--- src/rtl/saes_key_sched_ctrl.sv ---
// S-AES key schedule: derives K0..K2 from a 16-bit key, one round key per clock.
// Define KEYSCHED_ZEROIZE_EN to add a synchronous zeroize input.
module saes_key_sched_ctrl #(
  parameter logic [7:0] RCON1 = 8'h80,
  parameter logic [7:0] RCON2 = 8'h30
) (
  input  logic        clk,
  input  logic        rst_n,
  input  logic        start,
  input  logic [15:0] key_in,
`ifdef KEYSCHED_ZEROIZE_EN
  input  logic        zeroize,
`endif
  output logic        busy,
  output logic        done,
  output logic        keys_valid,
  input  logic [1:0]  rk_sel,
  output logic [15:0] rk_out
);

  typedef enum logic [1:0] {
    IDLE,
    EXP1,
    EXP2,
    READY
  } state_t;

  state_t      state_q;
  state_t      state_d;
  logic [7:0]  w_hi_q;
  logic [7:0]  w_lo_q;
  logic [15:0] rk_q [3];
  logic        done_q;
  logic        zero_req;
  logic        accept;
  logic        load_rk1;
  logic        load_rk2;
  logic [7:0]  g_rc;
  logic [7:0]  g_out;
  logic [7:0]  nxt_hi;
  logic [7:0]  nxt_lo;

`ifdef KEYSCHED_ZEROIZE_EN
  assign zero_req = zeroize;
`else
  assign zero_req = 1'b0;
`endif

  function automatic logic [3:0] sbox(input logic [3:0] n);
    logic [3:0] s;
    unique case (n)
      4'h0: s = 4'h9;
      4'h1: s = 4'h4;
      4'h2: s = 4'hA;
      4'h3: s = 4'hB;
      4'h4: s = 4'hD;
      4'h5: s = 4'h1;
      4'h6: s = 4'h8;
      4'h7: s = 4'h5;
      4'h8: s = 4'h6;
      4'h9: s = 4'h2;
      4'hA: s = 4'h0;
      4'hB: s = 4'h3;
      4'hC: s = 4'hC;
      4'hD: s = 4'hE;
      4'hE: s = 4'hF;
      default: s = 4'h7;
    endcase
    return s;
  endfunction

  // Shared g-unit: w_lo holds w1 in EXP1 and w3 in EXP2.
  assign g_rc   = (state_q == EXP2) ? RCON2 : RCON1;
  assign g_out  = {sbox(w_lo_q[3:0]), sbox(w_lo_q[7:4])} ^ g_rc;
  assign nxt_hi = w_hi_q ^ g_out;
  assign nxt_lo = nxt_hi ^ w_lo_q;

  // State register.
  always_ff @(posedge clk or negedge rst_n) begin
    if (!rst_n) state_q <= IDLE;
    else        state_q <= state_d;
  end

  // Next-state and control decode.
  always_comb begin
    state_d    = state_q;
    accept     = 1'b0;
    load_rk1   = 1'b0;
    load_rk2   = 1'b0;
    busy       = 1'b0;
    keys_valid = 1'b0;
    unique case (state_q)
      IDLE: begin
        if (start) begin
          accept  = 1'b1;
          state_d = EXP1;
        end
      end
      EXP1: begin
        busy     = 1'b1;
        load_rk1 = 1'b1;
        state_d  = EXP2;
      end
      EXP2: begin
        busy     = 1'b1;
        load_rk2 = 1'b1;
        state_d  = READY;
      end
      READY: begin
        keys_valid = 1'b1;
        if (start) begin
          accept  = 1'b1;
          state_d = EXP1;
        end
      end
      default: state_d = IDLE;
    endcase
    if (zero_req) begin
      accept   = 1'b0;
      load_rk1 = 1'b0;
      load_rk2 = 1'b0;
      state_d  = IDLE;
    end
  end

  // Round-key file, word registers and done pulse.
  always_ff @(posedge clk or negedge rst_n) begin
    if (!rst_n) begin
      w_hi_q <= '0;
      w_lo_q <= '0;
      done_q <= 1'b0;
      for (int i = 0; i < 3; i++) rk_q[i] <= '0;
    end else if (zero_req) begin
      w_hi_q <= '0;
      w_lo_q <= '0;
      done_q <= 1'b0;
      for (int i = 0; i < 3; i++) rk_q[i] <= '0;
    end else begin
      done_q <= load_rk2;
      if (accept) begin
        rk_q[0] <= key_in;
        w_hi_q  <= key_in[15:8];
        w_lo_q  <= key_in[7:0];
      end
      if (load_rk1) begin
        rk_q[1] <= {nxt_hi, nxt_lo};
        w_hi_q  <= nxt_hi;
        w_lo_q  <= nxt_lo;
      end
      if (load_rk2) begin
        rk_q[2] <= {nxt_hi, nxt_lo};
      end
    end
  end

  assign done = done_q;

  // Combinational round-key read port.
  always_comb begin
    rk_out = '0;
    unique case (rk_sel)
      2'd0:    rk_out = rk_q[0];
      2'd1:    rk_out = rk_q[1];
      2'd2:    rk_out = rk_q[2];
      default: rk_out = '0;
    endcase
  end

endmodule
--- config.mk ---
export PLATFORM = ihp-sg13g2
export DESIGN_NAME = saes_key_sched_ctrl
export DESIGN_NICKNAME = d
export VERILOG_FILES = /design/src/rtl/saes_key_sched_ctrl.sv
export SDC_FILE = /design/constraint.sdc
export NUM_CORES = 1
export LEC_CHECK = 0
export BUFFER_PORTS_ARGS = -buffer_cell sg13g2_buf_2
export CORE_ASPECT_RATIO = 0.6
export CORE_UTILIZATION = 59
export CTS_CLUSTER_DIAMETER = 100
export DETAILED_ROUTE_END_ITERATION = 6
export HOLD_SLACK_MARGIN = 0.06
export PLACE_DENSITY_LB_ADDON = 0.3
export SLEW_MARGIN = 10
export SYNTH_ARGS = -nofsm -noshare
export SYNTH_HDL_FRONTEND = slang
export SYNTH_SLANG_ARGS = --single-unit
--- constraint.sdc ---
create_clock -name clk -period 2 [get_ports clk]
set_input_delay 0 -clock clk [delete_from_list [all_inputs] [get_ports clk]]
set_output_delay 0 -clock clk [all_outputs]
set_load 0.01 [all_outputs]
--- ihp-sg13g2_excerpts/config.mk ---
# Some lines of ihp-sg13g2/config.mk
# The design's config.mk overrides what is set with ?=.
export DONT_USE_CELLS += \
sg13g2_lgcp_1 \
sg13g2_sighold \
sg13g2_slgcp_1 \
sg13g2_dfrbp_2
export IO_PLACER_V ?= Metal2
export IO_PLACER_H ?= Metal3
export MIN_ROUTING_LAYER    ?= Metal2
export MAX_ROUTING_LAYER    ?= Metal5
--- ihp-sg13g2_excerpts/tech.lef ---
# Some lines of ihp-sg13g2/lef/sg13g2_tech.lef
LAYER Metal1
  TYPE ROUTING ;
  DIRECTION HORIZONTAL ;
  PITCH 0.42 ;
  WIDTH 0.16 ;
END Metal1
LAYER Metal2
  TYPE ROUTING ;
  DIRECTION VERTICAL ;
  PITCH 0.48 ;
  WIDTH 0.20 ;
END Metal2
LAYER Metal3
  TYPE ROUTING ;
  DIRECTION HORIZONTAL ;
  PITCH 0.42 ;
  WIDTH 0.20 ;
END Metal3
LAYER Metal4
  TYPE ROUTING ;
  DIRECTION VERTICAL ;
  PITCH 0.48 ;
  WIDTH 0.20 ;
END Metal4
LAYER Metal5
  TYPE ROUTING ;
  DIRECTION HORIZONTAL ;
  PITCH 0.42 ;
  WIDTH 0.20 ;
END Metal5
# Some lines of ihp-sg13g2/lef/sg13g2_stdcell.lef
SITE CoreSite
  CLASS CORE ;
  SIZE 0.48 BY 3.78 ;
END CoreSite
--- ihp-sg13g2_excerpts/setRC.tcl ---
# Some lines of ihp-sg13g2/setRC.tcl
# kohm/um and pF/um, for estimates until the routed wires are extracted.
set_layer_rc -layer Metal2 -resistance 2.53519E-03 -capacitance 1.69121E-04
set_layer_rc -layer Metal3 -resistance 1.54329E-03 -capacitance 1.82832E-04
set_layer_rc -layer Metal4 -resistance 6.31424E-04 -capacitance 1.66454E-04
set_layer_rc -layer Metal5 -resistance 6.84051E-04 -capacitance 8.57431E-05
set_wire_rc -signal -resistance 2.07259E-03 -capacitance 1.73072E-04
set_wire_rc -clock -resistance 2.48603E-03 -capacitance 1.44812E-04
--- ihp-sg13g2_excerpts/cells.lib ---
/* An excerpt, not the whole library; the values are those that the flow read. Cells: for some kinds
   of gate, the type with the most total area after synthesis (run 1). It also covers part of the
   worst setup path after layout (run 1). Some of that path's arcs have their delay table, with only
   the index points near the path's slews and loads. The other tables are samples, cut to their
   first index points. Other cells, attributes and tables are omitted. */
/* ihp-sg13g2/lib/sg13g2_stdcell_typ_1p20V_25C.lib */
library (sg13g2_stdcell_typ_1p20V_25C) {
  delay_model : table_lookup;
  capacitive_load_unit (1,pf);
  leakage_power_unit : "1pW";
  time_unit : "1ns";
  voltage_unit : "1V";
  input_threshold_pct_fall : 50;
  input_threshold_pct_rise : 50;
  nom_temperature : 25;
  nom_voltage : 1.2;
  output_threshold_pct_fall : 50;
  output_threshold_pct_rise : 50;
  slew_lower_threshold_pct_fall : 20;
  slew_lower_threshold_pct_rise : 20;
  slew_upper_threshold_pct_fall : 80;
  slew_upper_threshold_pct_rise : 80;
  operating_conditions (sg13g2_stdcell_typ_1p20V_25C) {
    process : 1;
    temperature : 25;
    voltage : 1.2;
  }
  power_lut_template (POWER_7x7ds1) {
    variable_1 : input_transition_time;
    variable_2 : total_output_net_capacitance;
  }
  lu_table_template (TIMING_DELAY_7x7ds1) {
    variable_1 : input_net_transition;
    variable_2 : total_output_net_capacitance;
  }
  power_lut_template (passive_POWER_7x1ds1) {
    variable_1 : input_transition_time;
  }
  cell (sg13g2_a21oi_1) {
    area : 9.072;
    cell_leakage_power : 114.477;
    pin (Y) {
      direction : "output";
      function : "!((A1*A2)+B1)";
    }
    pin (A1) {
      direction : "input";
      capacitance : 0.00301392;
    }
    pin (A2) {
      direction : "input";
      capacitance : 0.00304949;
    }
    pin (B1) {
      direction : "input";
      capacitance : 0.00287829;
    }
  }
  cell (sg13g2_buf_1) {
    area : 7.2576;
    pin (X) {
      direction : "output";
      function : "A";
      timing () {
        related_pin : "A";
        timing_sense : positive_unate;
        timing_type : combinational;
        cell_rise (TIMING_DELAY_7x7ds1) {
          index_1 ("0.0966, 0.174, 0.3294");
          index_2 ("0.0234, 0.039, 0.0648");
          values ( \
            "0.149228, 0.192875, 0.26469", \
            "0.170779, 0.214343, 0.286279", \
            "0.202704, 0.246186, 0.317797" \
          );
        }
      }
    }
    pin (A) {
      direction : "input";
      capacitance : 0.00226339;
    }
  }
  cell (sg13g2_buf_2) {
    area : 9.072;
    pin (X) {
      direction : "output";
      function : "A";
      timing () {
        related_pin : "A";
        timing_sense : positive_unate;
        timing_type : combinational;
        cell_fall (TIMING_DELAY_7x7ds1) {
          index_1 ("0.0186, 0.0966");
          index_2 ("0.001, 0.0468");
          values ( \
            "0.0610477, 0.122568", \
            "0.0973287, 0.160149" \
          );
        }
      }
    }
    pin (A) {
      direction : "input";
      capacitance : 0.00261926;
    }
  }
  cell (sg13g2_dfrbpq_1) {
    area : 48.9888;
    cell_leakage_power : 510.516;
    pin (Q) {
      direction : "output";
      function : "IQ";
      timing () {
        related_pin : "CLK";
        timing_sense : non_unate;
        timing_type : rising_edge;
        cell_rise (TIMING_DELAY_7x7ds1) {
          index_1 ("0.0186, 0.0966");
          index_2 ("0.001, 0.0234, 0.039");
          values ( \
            "0.156312, 0.221556, 0.264872", \
            "0.193883, 0.259702, 0.303134" \
          );
        }
      }
    }
    pin (CLK) {
      direction : "input";
      capacitance : 0.00276968;
      internal_power () {
        rise_power (passive_POWER_7x1ds1) {
          index_1 ("0.0186, 0.0966, 0.174");
          values ( \
            "0.0110468, 0.0106605, 0.0106869" \
          );
        }
      }
    }
    pin (D) {
      direction : "input";
      capacitance : 0.00141962;
    }
    pin (RESET_B) {
      direction : "input";
      capacitance : 0.00508666;
    }
    ff (IQ,IQN) {
      clear : "RESET_B'";
      clocked_on : "CLK";
      next_state : "D";
    }
  }
  cell (sg13g2_mux2_1) {
    area : 18.144;
    cell_leakage_power : 246.339;
    pin (X) {
      direction : "output";
      function : "(!S*A0)+(S*A1)";
    }
    pin (A0) {
      direction : "input";
      capacitance : 0.00278055;
    }
    pin (A1) {
      direction : "input";
      capacitance : 0.00288461;
    }
    pin (S) {
      direction : "input";
      capacitance : 0.00505031;
    }
  }
  cell (sg13g2_nand2_1) {
    area : 7.2576;
    cell_leakage_power : 81.2456;
    pin (Y) {
      direction : "output";
      function : "!(A*B)";
      timing () {
        related_pin : "A";
        timing_sense : negative_unate;
        timing_type : combinational;
        cell_fall (TIMING_DELAY_7x7ds1) {
          index_1 ("0.0186, 0.0966, 0.174");
          index_2 ("0.001, 0.0234");
          values ( \
            "0.0301493, 0.124142", \
            "0.0529312, 0.165599", \
            "0.0657727, 0.201198" \
          );
        }
      }
    }
    pin (A) {
      direction : "input";
      capacitance : 0.00288593;
    }
    pin (B) {
      direction : "input";
      capacitance : 0.00297812;
    }
  }
  cell (sg13g2_nand2b_1) {
    area : 9.072;
    pin (Y) {
      direction : "output";
      function : "!(!A_N*B)";
      timing () {
        related_pin : "A_N";
        timing_sense : positive_unate;
        timing_type : combinational;
        cell_rise (TIMING_DELAY_7x7ds1) {
          index_1 ("0.0186, 0.0966, 0.174");
          index_2 ("0.001, 0.0234");
          values ( \
            "0.0520899, 0.117563", \
            "0.0854411, 0.151485", \
            "0.106475, 0.173123" \
          );
        }
      }
    }
    pin (A_N) {
      direction : "input";
      capacitance : 0.00224218;
    }
    pin (B) {
      direction : "input";
      capacitance : 0.00302537;
    }
  }
  cell (sg13g2_o21ai_1) {
    area : 9.072;
    cell_leakage_power : 126.64;
    pin (Y) {
      direction : "output";
      function : "!((A1+A2)*B1)";
      internal_power () {
        related_pin : "B1";
        rise_power (POWER_7x7ds1) {
          index_1 ("0.0186, 0.0966, 0.174");
          index_2 ("0.001, 0.0234");
          values ( \
            "0.00172614, 0.00224959", \
            "0.00156982, 0.00200902", \
            "0.00172095, 0.00186158" \
          );
        }
      }
    }
    pin (A1) {
      direction : "input";
      capacitance : 0.00337155;
    }
    pin (A2) {
      direction : "input";
      capacitance : 0.0033406;
    }
    pin (B1) {
      direction : "input";
      capacitance : 0.00320963;
    }
  }
}
Word-level counts from Yosys, hierarchy flattened
Memory sizes are Yosys's and may differ from the RTL's.
Index checks and enable logic that the tools add are counted.
W data, S select, Z words.

word-level totals
  register bits = 67
  memories kept = 2
  word-level logic and storage cells = 37
  bits in read-only memories = 128
  latch bits = 0
  output and inout bits = 19
  memory bits (writable) = 0
  input bits = 21

memory list
  memory           depth  width  read ports  clocked after memory_dff  write ports  line  text
  (no name shown)  16     4      1           0                         0            51    unique case (n)
  (no name shown)  16     4      1           0                         0            51

operators by class
  $add $sub $neg = 0
  muxes and demuxes = 14
  bitwise gates (word level) = 3
  div/mod/pow operators = 0
  shift-type cells = 0
  magnitude comparators = 0
  multiply operators = 0
  equal/unequal tests = 6
  reduce and logical (&&, ||, !) cells = 5

operators with widths
  kind                  number
  $pmux W16 S3          1
  $mux W8               5
  $xor A8 B8 Y8         3
  $eq A2 B2 Y1 const B  3
  $mux W1               6
  $pmux W2 S3           1
  $eq A2 B1 Y1 const B  2
  $logic_not A2 Y1      2
  $reduce_or A2 Y1      2
  $mux W2               1
  $ne A2 B1 Y1 const B  1
  $reduce_bool A2 Y1    1

Longest topological paths before layout
Gate-level depths: netlist (run 1).

  depth in word-level cells = 6
  gate-level depth with buffers = 7
  mapped depth without buffers = 5

Worst setup path after synthesis (run 1)
Ideal clock, no wire load.

  path kind = reg-to-reg
  from = register w_lo_q[5]
  to = register w_lo_q[1]
  data required time = 1.874 ns
  setup slack = 0.921 ns
  data arrival time = 0.952 ns
  buffers on the path = 1
  clock period less this slack = 1.079 ns
  library setup time = 0.126 ns
  cell stages (with the launch flop) = 7
  cell sequence = dfrbpq_1 > buf_8 > o21ai_1 > a221oi_1 > xnor2_1 > xor2_1 > o21ai_1

on the way
  cells in the longest elaborated chain, start to end = 5

ends and longest elaborated chain
  item                    line  text
  from (decl)             31    logic [7:0] w_lo_q;
  from (signal assigned)  143   w_lo_q <= key_in[7:0];
  from (signal assigned)  148   w_lo_q <= nxt_lo;
  $mem_v2 Z16 W4          -
  $xor A8 B8 Y8           74    assign g_out = {sbox(w_lo_q[3:0]), sbox(w_lo_q[7:4])} ^ g_rc;
  $xor A8 B8 Y8           75    assign nxt_hi = w_hi_q ^ g_out;
  $xor A8 B8 Y8           76    assign nxt_lo = nxt_hi ^ w_lo_q;
  $mux W8                 145   if (load_rk1) begin

Every way passes these cells.
A chain may end at the register's enable or synchronous reset.

Worst setup path in the final report (run 1)
  from = register state_q[0]
  to = output port busy

on the way
  cells in the longest elaborated chain, start to end = 3
  elaborated cells on any way between the ends = 4
  those cells by class = 2 x eq/ne; 1 x mux; 1 x reduce/logical

ends and longest elaborated chain
  item                                          line  text
  from (decl)                                   28    state_t state_q;
  from (signal assigned)                        81    else state_q <= state_d;
  $eq A2 B2 Y1 or $eq A2 B1 Y1 (tied branches)  92    unique case (state_q)
  $reduce_or A2 Y1 (no source line) (*)         -
  $mux W1 (*)                                   92
  to (decl)                                     14    output logic busy,

Mark *: on every way between the ends. The rest lies on a longest branch, timed or not.

Use of the excerpt's cells after synthesis (run 1)
instances and area
  cell type         number  area of all instances (um^2)
  dfrbpq_1          67      3282.2
  o21ai_1           62      562.5
  mux2_1            20      362.9
  nand2_1           50      362.9
  a21oi_1           29      263.1
  nand2b_1          14      127.0
  buf_1             17      123.4
  buf_2             6       54.4
  other types (19)  129     1358.8
  total             394     6497.1

Slew, load and delay along the final worst setup path (run 1)
Extracted parasitics: loads include the wires, and delays are computed at the effective capacitance, not at the whole load.

launch
  path kind = reg-to-output
  launch clock arrival = 0.3310 ns

arcs
  cell type  pins      transitions   wire delay to the input (ns)  input slew (ns)  fanout  load (pF)  arc delay (ns)  arrival at the output (ns)
  dfrbpq_1   CLK -> Q  rise -> rise  0.0000                        0.0320           6       0.0201     0.2185          0.5494
  nand2b_1   A_N -> Y  rise -> rise  0.0001                        0.0890           5       0.0212     0.1414          0.6910
  buf_1      A -> X    rise -> rise  0.0001                        0.1046           7       0.0434     0.2070          0.8980
  buf_1      A -> X    rise -> rise  0.0009                        0.1820           8       0.0380     0.2129          1.1119
  buf_1      A -> X    rise -> rise  0.0006                        0.1606           8       0.0412     0.2162          1.3286
  nand2_1    A -> Y    rise -> fall  0.0008                        0.1732           1       0.0038     0.0827          1.4121
  buf_2      A -> X    fall -> fall  0.0000                        0.0598           1       0.0125     0.0957          1.5078

at the end point
  data arrival time = 1.5080 ns
  data required time = 2.0000 ns
  setup slack = 0.4920 ns

==> results of run 1 <==
-- flip-flops by register name, summed over array words and instances, names as in the netlist --
register	flops
done	1
rk_q	48
state_q	2
w_hi_q	8
w_lo_q	8
-- cells in the mapped netlist --
master | n | area [sq um]
buf_4 | 5 | 72.58
a221oi_1 | 8 | 116.1
mux2_1 | 20 | 362.9
buf_1 | 17 | 123.4
nor4_1 | 5 | 54.43
nand3b_1 | 2 | 25.40
nor2_1 | 19 | 137.9
o21ai_1 | 62 | 562.5
buf_2 | 6 | 54.43
a21o_1 | 6 | 76.20
or3_1 | 1 | 12.70
buf_8 | 2 | 47.17
inv_1 | 10 | 54.43
a21oi_1 | 29 | 263.1
or4_1 | 1 | 14.52
and2_1 | 5 | 45.36
and3_1 | 4 | 50.80
nor3_1 | 6 | 54.43
nand3_1 | 9 | 81.65
xor2_1 | 4 | 58.06
a22oi_1 | 6 | 65.09
xnor2_1 | 11 | 159.7
nor2b_1 | 22 | 199.6
nand2_1 | 50 | 362.9
nand2b_1 | 14 | 127.0
dfrbpq_1 | 67 | 3282
nand4_1 | 3 | 32.66
-- through the flow --
| stage | total power [mW] | utilization (%) | instance area, sq um | setup WS [ns] |
|---|---|---|---|---|
| after floorplan | 4.700 | - | 6497 | 0.9213 |
| after global placement | 5.187 | 64.21 | 6875 | 0.5730 |
| after detailed placement | 5.274 | 64.21 | 6875 | 0.5176 |
| after CTS | 6.324 | 71.28 | 7631 | 0.5081 |
| after global routing | 6.721 | 71.28 | 7631 | 0.3821 |
| final | 6.321 | 71.28 | 7631 | 0.4920 |
-- layer usage --
metal   GRT usage (%)  vias to the layer above
Metal1              -                     1602
Metal2          20.20                     1433
Metal3          16.52                       72
Metal4         0.1364                        0
Metal5              0                        -
-- power breakdown --
group / total (mW) / switching [mW] / internal [mW]
Sequential: 3.05 / 0.278 / 2.77
Clock: 1.01 / 0.392 / 0.622
Combinational: 2.26 / 1.30 / 0.960
-- logic make-up (layout without fill, tap and decap cells) --
family | count (synthesis) | in the layout | synth area share [%]
AOI/OAI and AO/OA | 111 | 111 | 16.67
xor gates and xnor gates | 15 | 15 | 3.351
buffers and inverters | 40 | 141 | 5.418
DFF | 67 | 67 | 50.52
muxes | 20 | 20 | 5.585
and+or+nand+nor | 141 | 141 | 18.46
-- final cells by class --
| type | instances | area (sq um) | share of cell area [%] |
|---|---|---|---|
| inverters | 10 | 54.43 | 0.7133 |
| repair buffers | 101 | 968.9 | 12.70 |
| flip-flops and latches | 67 | 3282 | 43.01 |
| multi-input cells | 287 | 2863 | 37.52 |
| clock buffers | 17 | 391.9 | 5.136 |
| clock inverters | 13 | 70.76 | 0.9272 |
-- path summary, 6_finish.rpt --
kind | from | to | slack (ns) | cells past startpoint
max | state_q[0] | busy | 0.49 | 6
min in group asynchronous | rst_n | rk_q[45] | 0.42 | 3
max reg2reg | w_lo_q[5] | rk_q[17] | 0.54 | 6
max in group asynchronous | rst_n | w_hi_q[0] | 1.14 | 5
min | rk_sel[1] | rk_out[3] | 0.21 | 3
min reg2reg | rk_q[16] | rk_q[16] | 0.29 | 2
-- worst max-delay path, cell delays in order (launching register included) --
cell	delay (ns)
dfrbpq_1	0.22
nand2b_1	0.14
buf_1	0.21
buf_1	0.21
buf_1	0.22
nand2_1	0.08
buf_2	0.10
==> impl_metrics.py, run 1 <==
metrics = {
    "outcome": {
        "outcome": "complete, but fails checks",
        "violations": "max-fanout violations",
    },
    "clock_tree": {
        "cts_tree": "done",
        "cts_setup_buffers": 0,
        "cts_buffer_depth": 2,
        "cts_hold_buf": 18,
        "path_clk_slew_ns": 0.03,
        "cts_resized": 0,
        "cts_sinks": 67,
        "clock_latency_ns": 0.34,
        "cts_max_level": 4,
        "cts_root_buf": "buf_4",
        "cts_made_buffers": 17,
    },
    "place": {
        "gp_congestion": 0.4816,
        "io_buffers": 39,
        "place_inst": 447,
        "dp_hpwl_um": 9827,
    },
    "route": {
        "drt_pass1_iterations": 4,
        "wl_metal2_um": 5991,
        "metal4_length_um": 422,
        "highest_layer": "Metal4",
        "vias": 3107,
        "drt_iter0_drc": 162,
        "vias_per_cell": 6.277,
        "drt_wl_total_um": 12920,
        "ant_nets": 0,
        "wire_per_inst_um": 26.10,
        "routed-wl-metal3_um": 6505,
        "drc_errors": 0,
    },
    "yosys": {
        "syn_avg_cell_area_sq_um": 16.49,
        "syn_area_sq_mm": 0.006497,
        "synth_warnings": 1,
        "ys_seq_elements": 67,
        "mappedNetlistNets": 415,
        "ys_types": 27,
        "syn_inst": 394,
        "ys_seq_area_share_pct": 50.52,
    },
    "final_layout": {
        "nets": 505,
        "nFillCells": 500,
        "area_growth_pct": 17.45,
        "final_common_cell": "dfrbpq_1",
        "drive_above_1_share_pct": 11.52,
        "diodes": 0,
        "layout_common_cells": "dfrbpq_1 (67), o21ai_1 (62), nand2_1 (50)",
        "fin_cells": 495,
    },
    "grt": {
        "grt_pass1_wl_um": 20630,
        "antenna_found_initial": 0,
        "grt_usage_pct": 9.143,
        "grt-ovfl-total": 0,
        "grt_max_degree": 17,
        "grt_pass1_vias": 3233,
    },
    "power": {
        "p_leak_nw": 244.4,
        "power_density_mw_per_mm2": 828.3,
        "max-vdd-ir-drop_uv": 6125,
    },
    "die": {
        "die_x_um": 170.5,
        "rows": 21,
        "tap_cells": 0,
        "start_util_pct": 60.68,
        "io-pin-count": 40,
        "core_sq_mm": 0.01071,
        "die-area_sq_mm": 0.01982,
        "die_y_um": 116.3,
    },
    "worst_hold_path": {
        "hp-class": "input pin to output pin",
    },
    "critical_path": {
        "path_max_fanout": 8,
        "worstSetupEndpointType": "output pin",
        "critPathRequiredTime_ns": 2.00,
        "path_class": "flop to output pin",
        "critPathLaunchType": "flop",
        "worstPathArrival_ns": 1.51,
    },
    "sta": {
        "setup_tns_ns": 0,
        "hold_viol_final": 0,
        "slew_violations": 0,
        "period_needed_ns": 1.508,
        "max_freq_ghz": 0.6631,
        "rsz0062_at_grt": "false",
        "finClkSkew_ns": 0.005287,
        "holdWs_ns": 0.2131,
        "slew_headroom_pct": 83.49,
        "worst_pin_slew_ns": 0.4141,
        "post-route-period-util_pct": 75.40,
        "finalSetupViolCount": 0,
        "drv_fanout": 1,
    },
    "run": {
        "maxCapViolCount": 0,
    },
}
Power figures use the tool's default switching activity.
==> run 2, diff against run 1 <==
--- a/config.mk
+++ b/config.mk
@@ -7,7 +7,7 @@
 export LEC_CHECK = 0
 export BUFFER_PORTS_ARGS = -buffer_cell sg13g2_buf_2
 export CORE_ASPECT_RATIO = 0.6
-export CORE_UTILIZATION = 59
+export CORE_UTILIZATION = 53
 export CTS_CLUSTER_DIAMETER = 100
 export DETAILED_ROUTE_END_ITERATION = 6
 export HOLD_SLACK_MARGIN = 0.06
==> constraint.sdc (replaced) <==
create_clock -name clk -period 1.2 [get_ports clk]
set_input_delay 0 -clock clk [delete_from_list [all_inputs] [get_ports clk]]
set_output_delay 0 -clock clk [all_outputs]
set_load 0.01 [all_outputs]
==> impl_metrics.py, run 2 (same netlist as run 1, synthesis figures left out) <==
metrics = {
    "sta": {
        "period_needed_ns": 1.182,
        "worst_pin_slew_ns": 0.2447,
        "post-route-period-util_pct": 98.52,
        "rsz0062_at_grt": "true",
        "slew_violations": 0,
        "slew_headroom_pct": 90.24,
        "finClkSkew_ns": 0.006625,
        "hold_viol_final": 0,
        "finalSetupViolCount": 0,
        "drv_fanout": 1,
        "max_freq_ghz": 0.8459,
    },
    "critical_path": {
        "path_class": "flop to flop",
        "critPathRequiredTime_ns": 1.37,
        "cp_cell_sequence": "buf_2 -> a221oi_1 -> buf_2 -> xnor2_1 -> xor2_1 -> o21ai_1",
        "max_stage_delay_ns": 0.22,
        "rrSetupSlack_ns": 0.02,
        "worstPathArrival_ns": 1.35,
        "worstSetupEndpointType": "flop",
        "path_max_fanout": 5,
        "ff2ff_path_depth": 6,
        "critPathLaunchType": "flop",
        "worst-path-stages": 6,
        "crit_slowest_cell": "xor2_1",
        "cp_common_cell": "buf_2",
        "r2r-start": "w_lo_q[6]",
        "regToRegEndpoint": "w_lo_q[1]",
        "cp_top_family": "XOR/XNOR gates",
        "critical_path_buf_inv_count": 2,
    },
    "power": {
        "p_leak_nw": 287.3,
        "p_sw_mw": 3.734,
        "finalPower_mw": 12.46,
        "max-vdd-ir-drop_uv": 20960,
        "switching_share_pct": 29.96,
        "power_frac_comb_pct": 35.6,
        "intPower_mw": 8.728,
        "power_density_mw_per_mm2": 1478,
        "pwr-share-seq_pct": 41.5,
        "power.share.clock_pct": 22.9,
    },
    "route": {
        "vias": 3306,
        "drt_iter0_drc": 181,
        "drt_wl_total_um": 14140,
        "drc_errors": 0,
        "drt_pass1_iterations": 4,
        "vias_per_cell": 6.297,
        "ant_nets": 0,
        "wire_per_inst_um": 26.93,
    },
    "final_layout": {
        "drive_above_1_share_pct": 19.05,
        "largest_reg_flops": 48,
        "largestRegisters": "rk_q x48, w_hi_q x8, w_lo_q x8",
        "fin_cells": 525,
        "final-seq-area_sq_mm": 0.003297,
        "nFillCells": 532,
        "diodes": 0,
        "top_register": "rk_q",
        "final_common_cell": "o21ai_1",
        "nets": 535,
        "area_growth_pct": 29.77,
        "layout_common_cells": "o21ai_1 (62), dfrbpq_1 (59), buf_2 (57)",
        "multi_input_area_sq_mm": 0.002907,
    },
    "die": {
        "tap_cells": 0,
        "core_sq_mm": 0.01186,
        "rows": 22,
        "die-area_sq_mm": 0.02149,
        "io-pin-count": 40,
        "start_util_pct": 54.81,
        "die_x_um": 177.9,
        "die_y_um": 120.8,
    },
    "clock_tree": {
        "cts_max_level": 4,
        "cts_tree": "done",
        "cts_root_buf": "buf_8",
        "path_clk_slew_ns": 0.03,
        "cts_sinks": 67,
        "cts_made_buffers": 17,
        "clock_latency_ns": 0.29,
        "cts_buffer_depth": 2,
    },
    "place": {
        "dp_hpwl_um": 10480,
        "place_inst": 467,
        "io_buffers": 39,
        "gp_congestion": 0.4997,
    },
    "run": {
        "maxCapViolCount": 0,
    },
    "outcome": {
        "violations": "max-fanout violations",
        "outcome": "complete, but fails checks",
    },
    "grt": {
        "grt_pass1_wl_um": 21930,
        "grt_pass1_vias": 3411,
        "antenna_found_initial": 0,
        "grt_max_degree": 17,
        "grt_usage_pct": 9.126,
        "grt-ovfl-total": 0,
    },
    "worst_hold_path": {
        "whs_endpoint": "rk_q[44]",
        "hp-class": "input pin to flop",
        "worstHoldStart": "key_in[12]",
        "whs_path_depth": 3,
    },
}
## run 2: power groups by stage
stage               logic (mW)  registers (mW)  clock network [mW]
floorplan                 2.93            4.91                   0
global placement          3.81            5.12                   0
detailed placement        3.96            5.16                   0
CTS                       4.14            5.17                2.87
global route              4.87            5.27                2.98
finish                    4.43            5.17                2.85
## run 2: worst min-delay path: stages
cell,delay (ns)
dlygate4sd3_1,0.35
buf_2,0.08
mux2_1,0.08
## run 2: repair_timing
item,4_1_cts,5_1_grt
pin swaps,2,9
hold buffers,18,0
resized for setup,9,21
setup endpoints to repair,9,33
setup buffers,3,8
hold endpoints to repair,35,0
## run 2: worst max-delay path by stage
stage | start | endpoint
2_1_floorplan | w_lo_q[5] | w_lo_q[1]
3_3_place_gp | w_lo_q[6] | w_lo_q[1]
3_5_place_dp | w_lo_q[7] | rk_q[17]
4_1_cts | state_q[0] | busy
5_1_grt | w_lo_q[6] | w_lo_q[1]
6_report | w_lo_q[6] | w_lo_q[1]
## run 2: layer usage
layer,up-vias,track usage (%),routed length (um)
Metal5,-,0,12
Metal4,4,0,418
Metal3,99,16.81,7042
Metal2,1534,19.97,6665
Metal1,1669,-,-
## run 2: final cells by class
| cell class | count | area share [%] |
|---|---|---|
| Clock buffer | 17 | 8.887 |
| Clock inverter | 13 | 0.8393 |
| Inverter | 10 | 0.6671 |
| Multi-Input combinational cell | 287 | 34.47 |
| Sequential cell | 67 | 39.10 |
| Timing Repair Buffer | 131 | 16.03 |
## run 2: stage by stage
step                TNS [ns]  cell area, sq um  worst slack, ns  util (%)  hold WS (ns)
CTS                        0              8275         0.005719     69.80        0.2585
finish                     0              8432          0.01777     71.12        0.2730
global placement     -0.2411              7100         -0.09532     59.89        0.2019
global route         -0.3125              8432         -0.07505     71.12        0.2722
detailed placement   -0.4999              7100          -0.1445     59.89        0.2012
floorplan                  0              6497           0.1213         -       0.07353
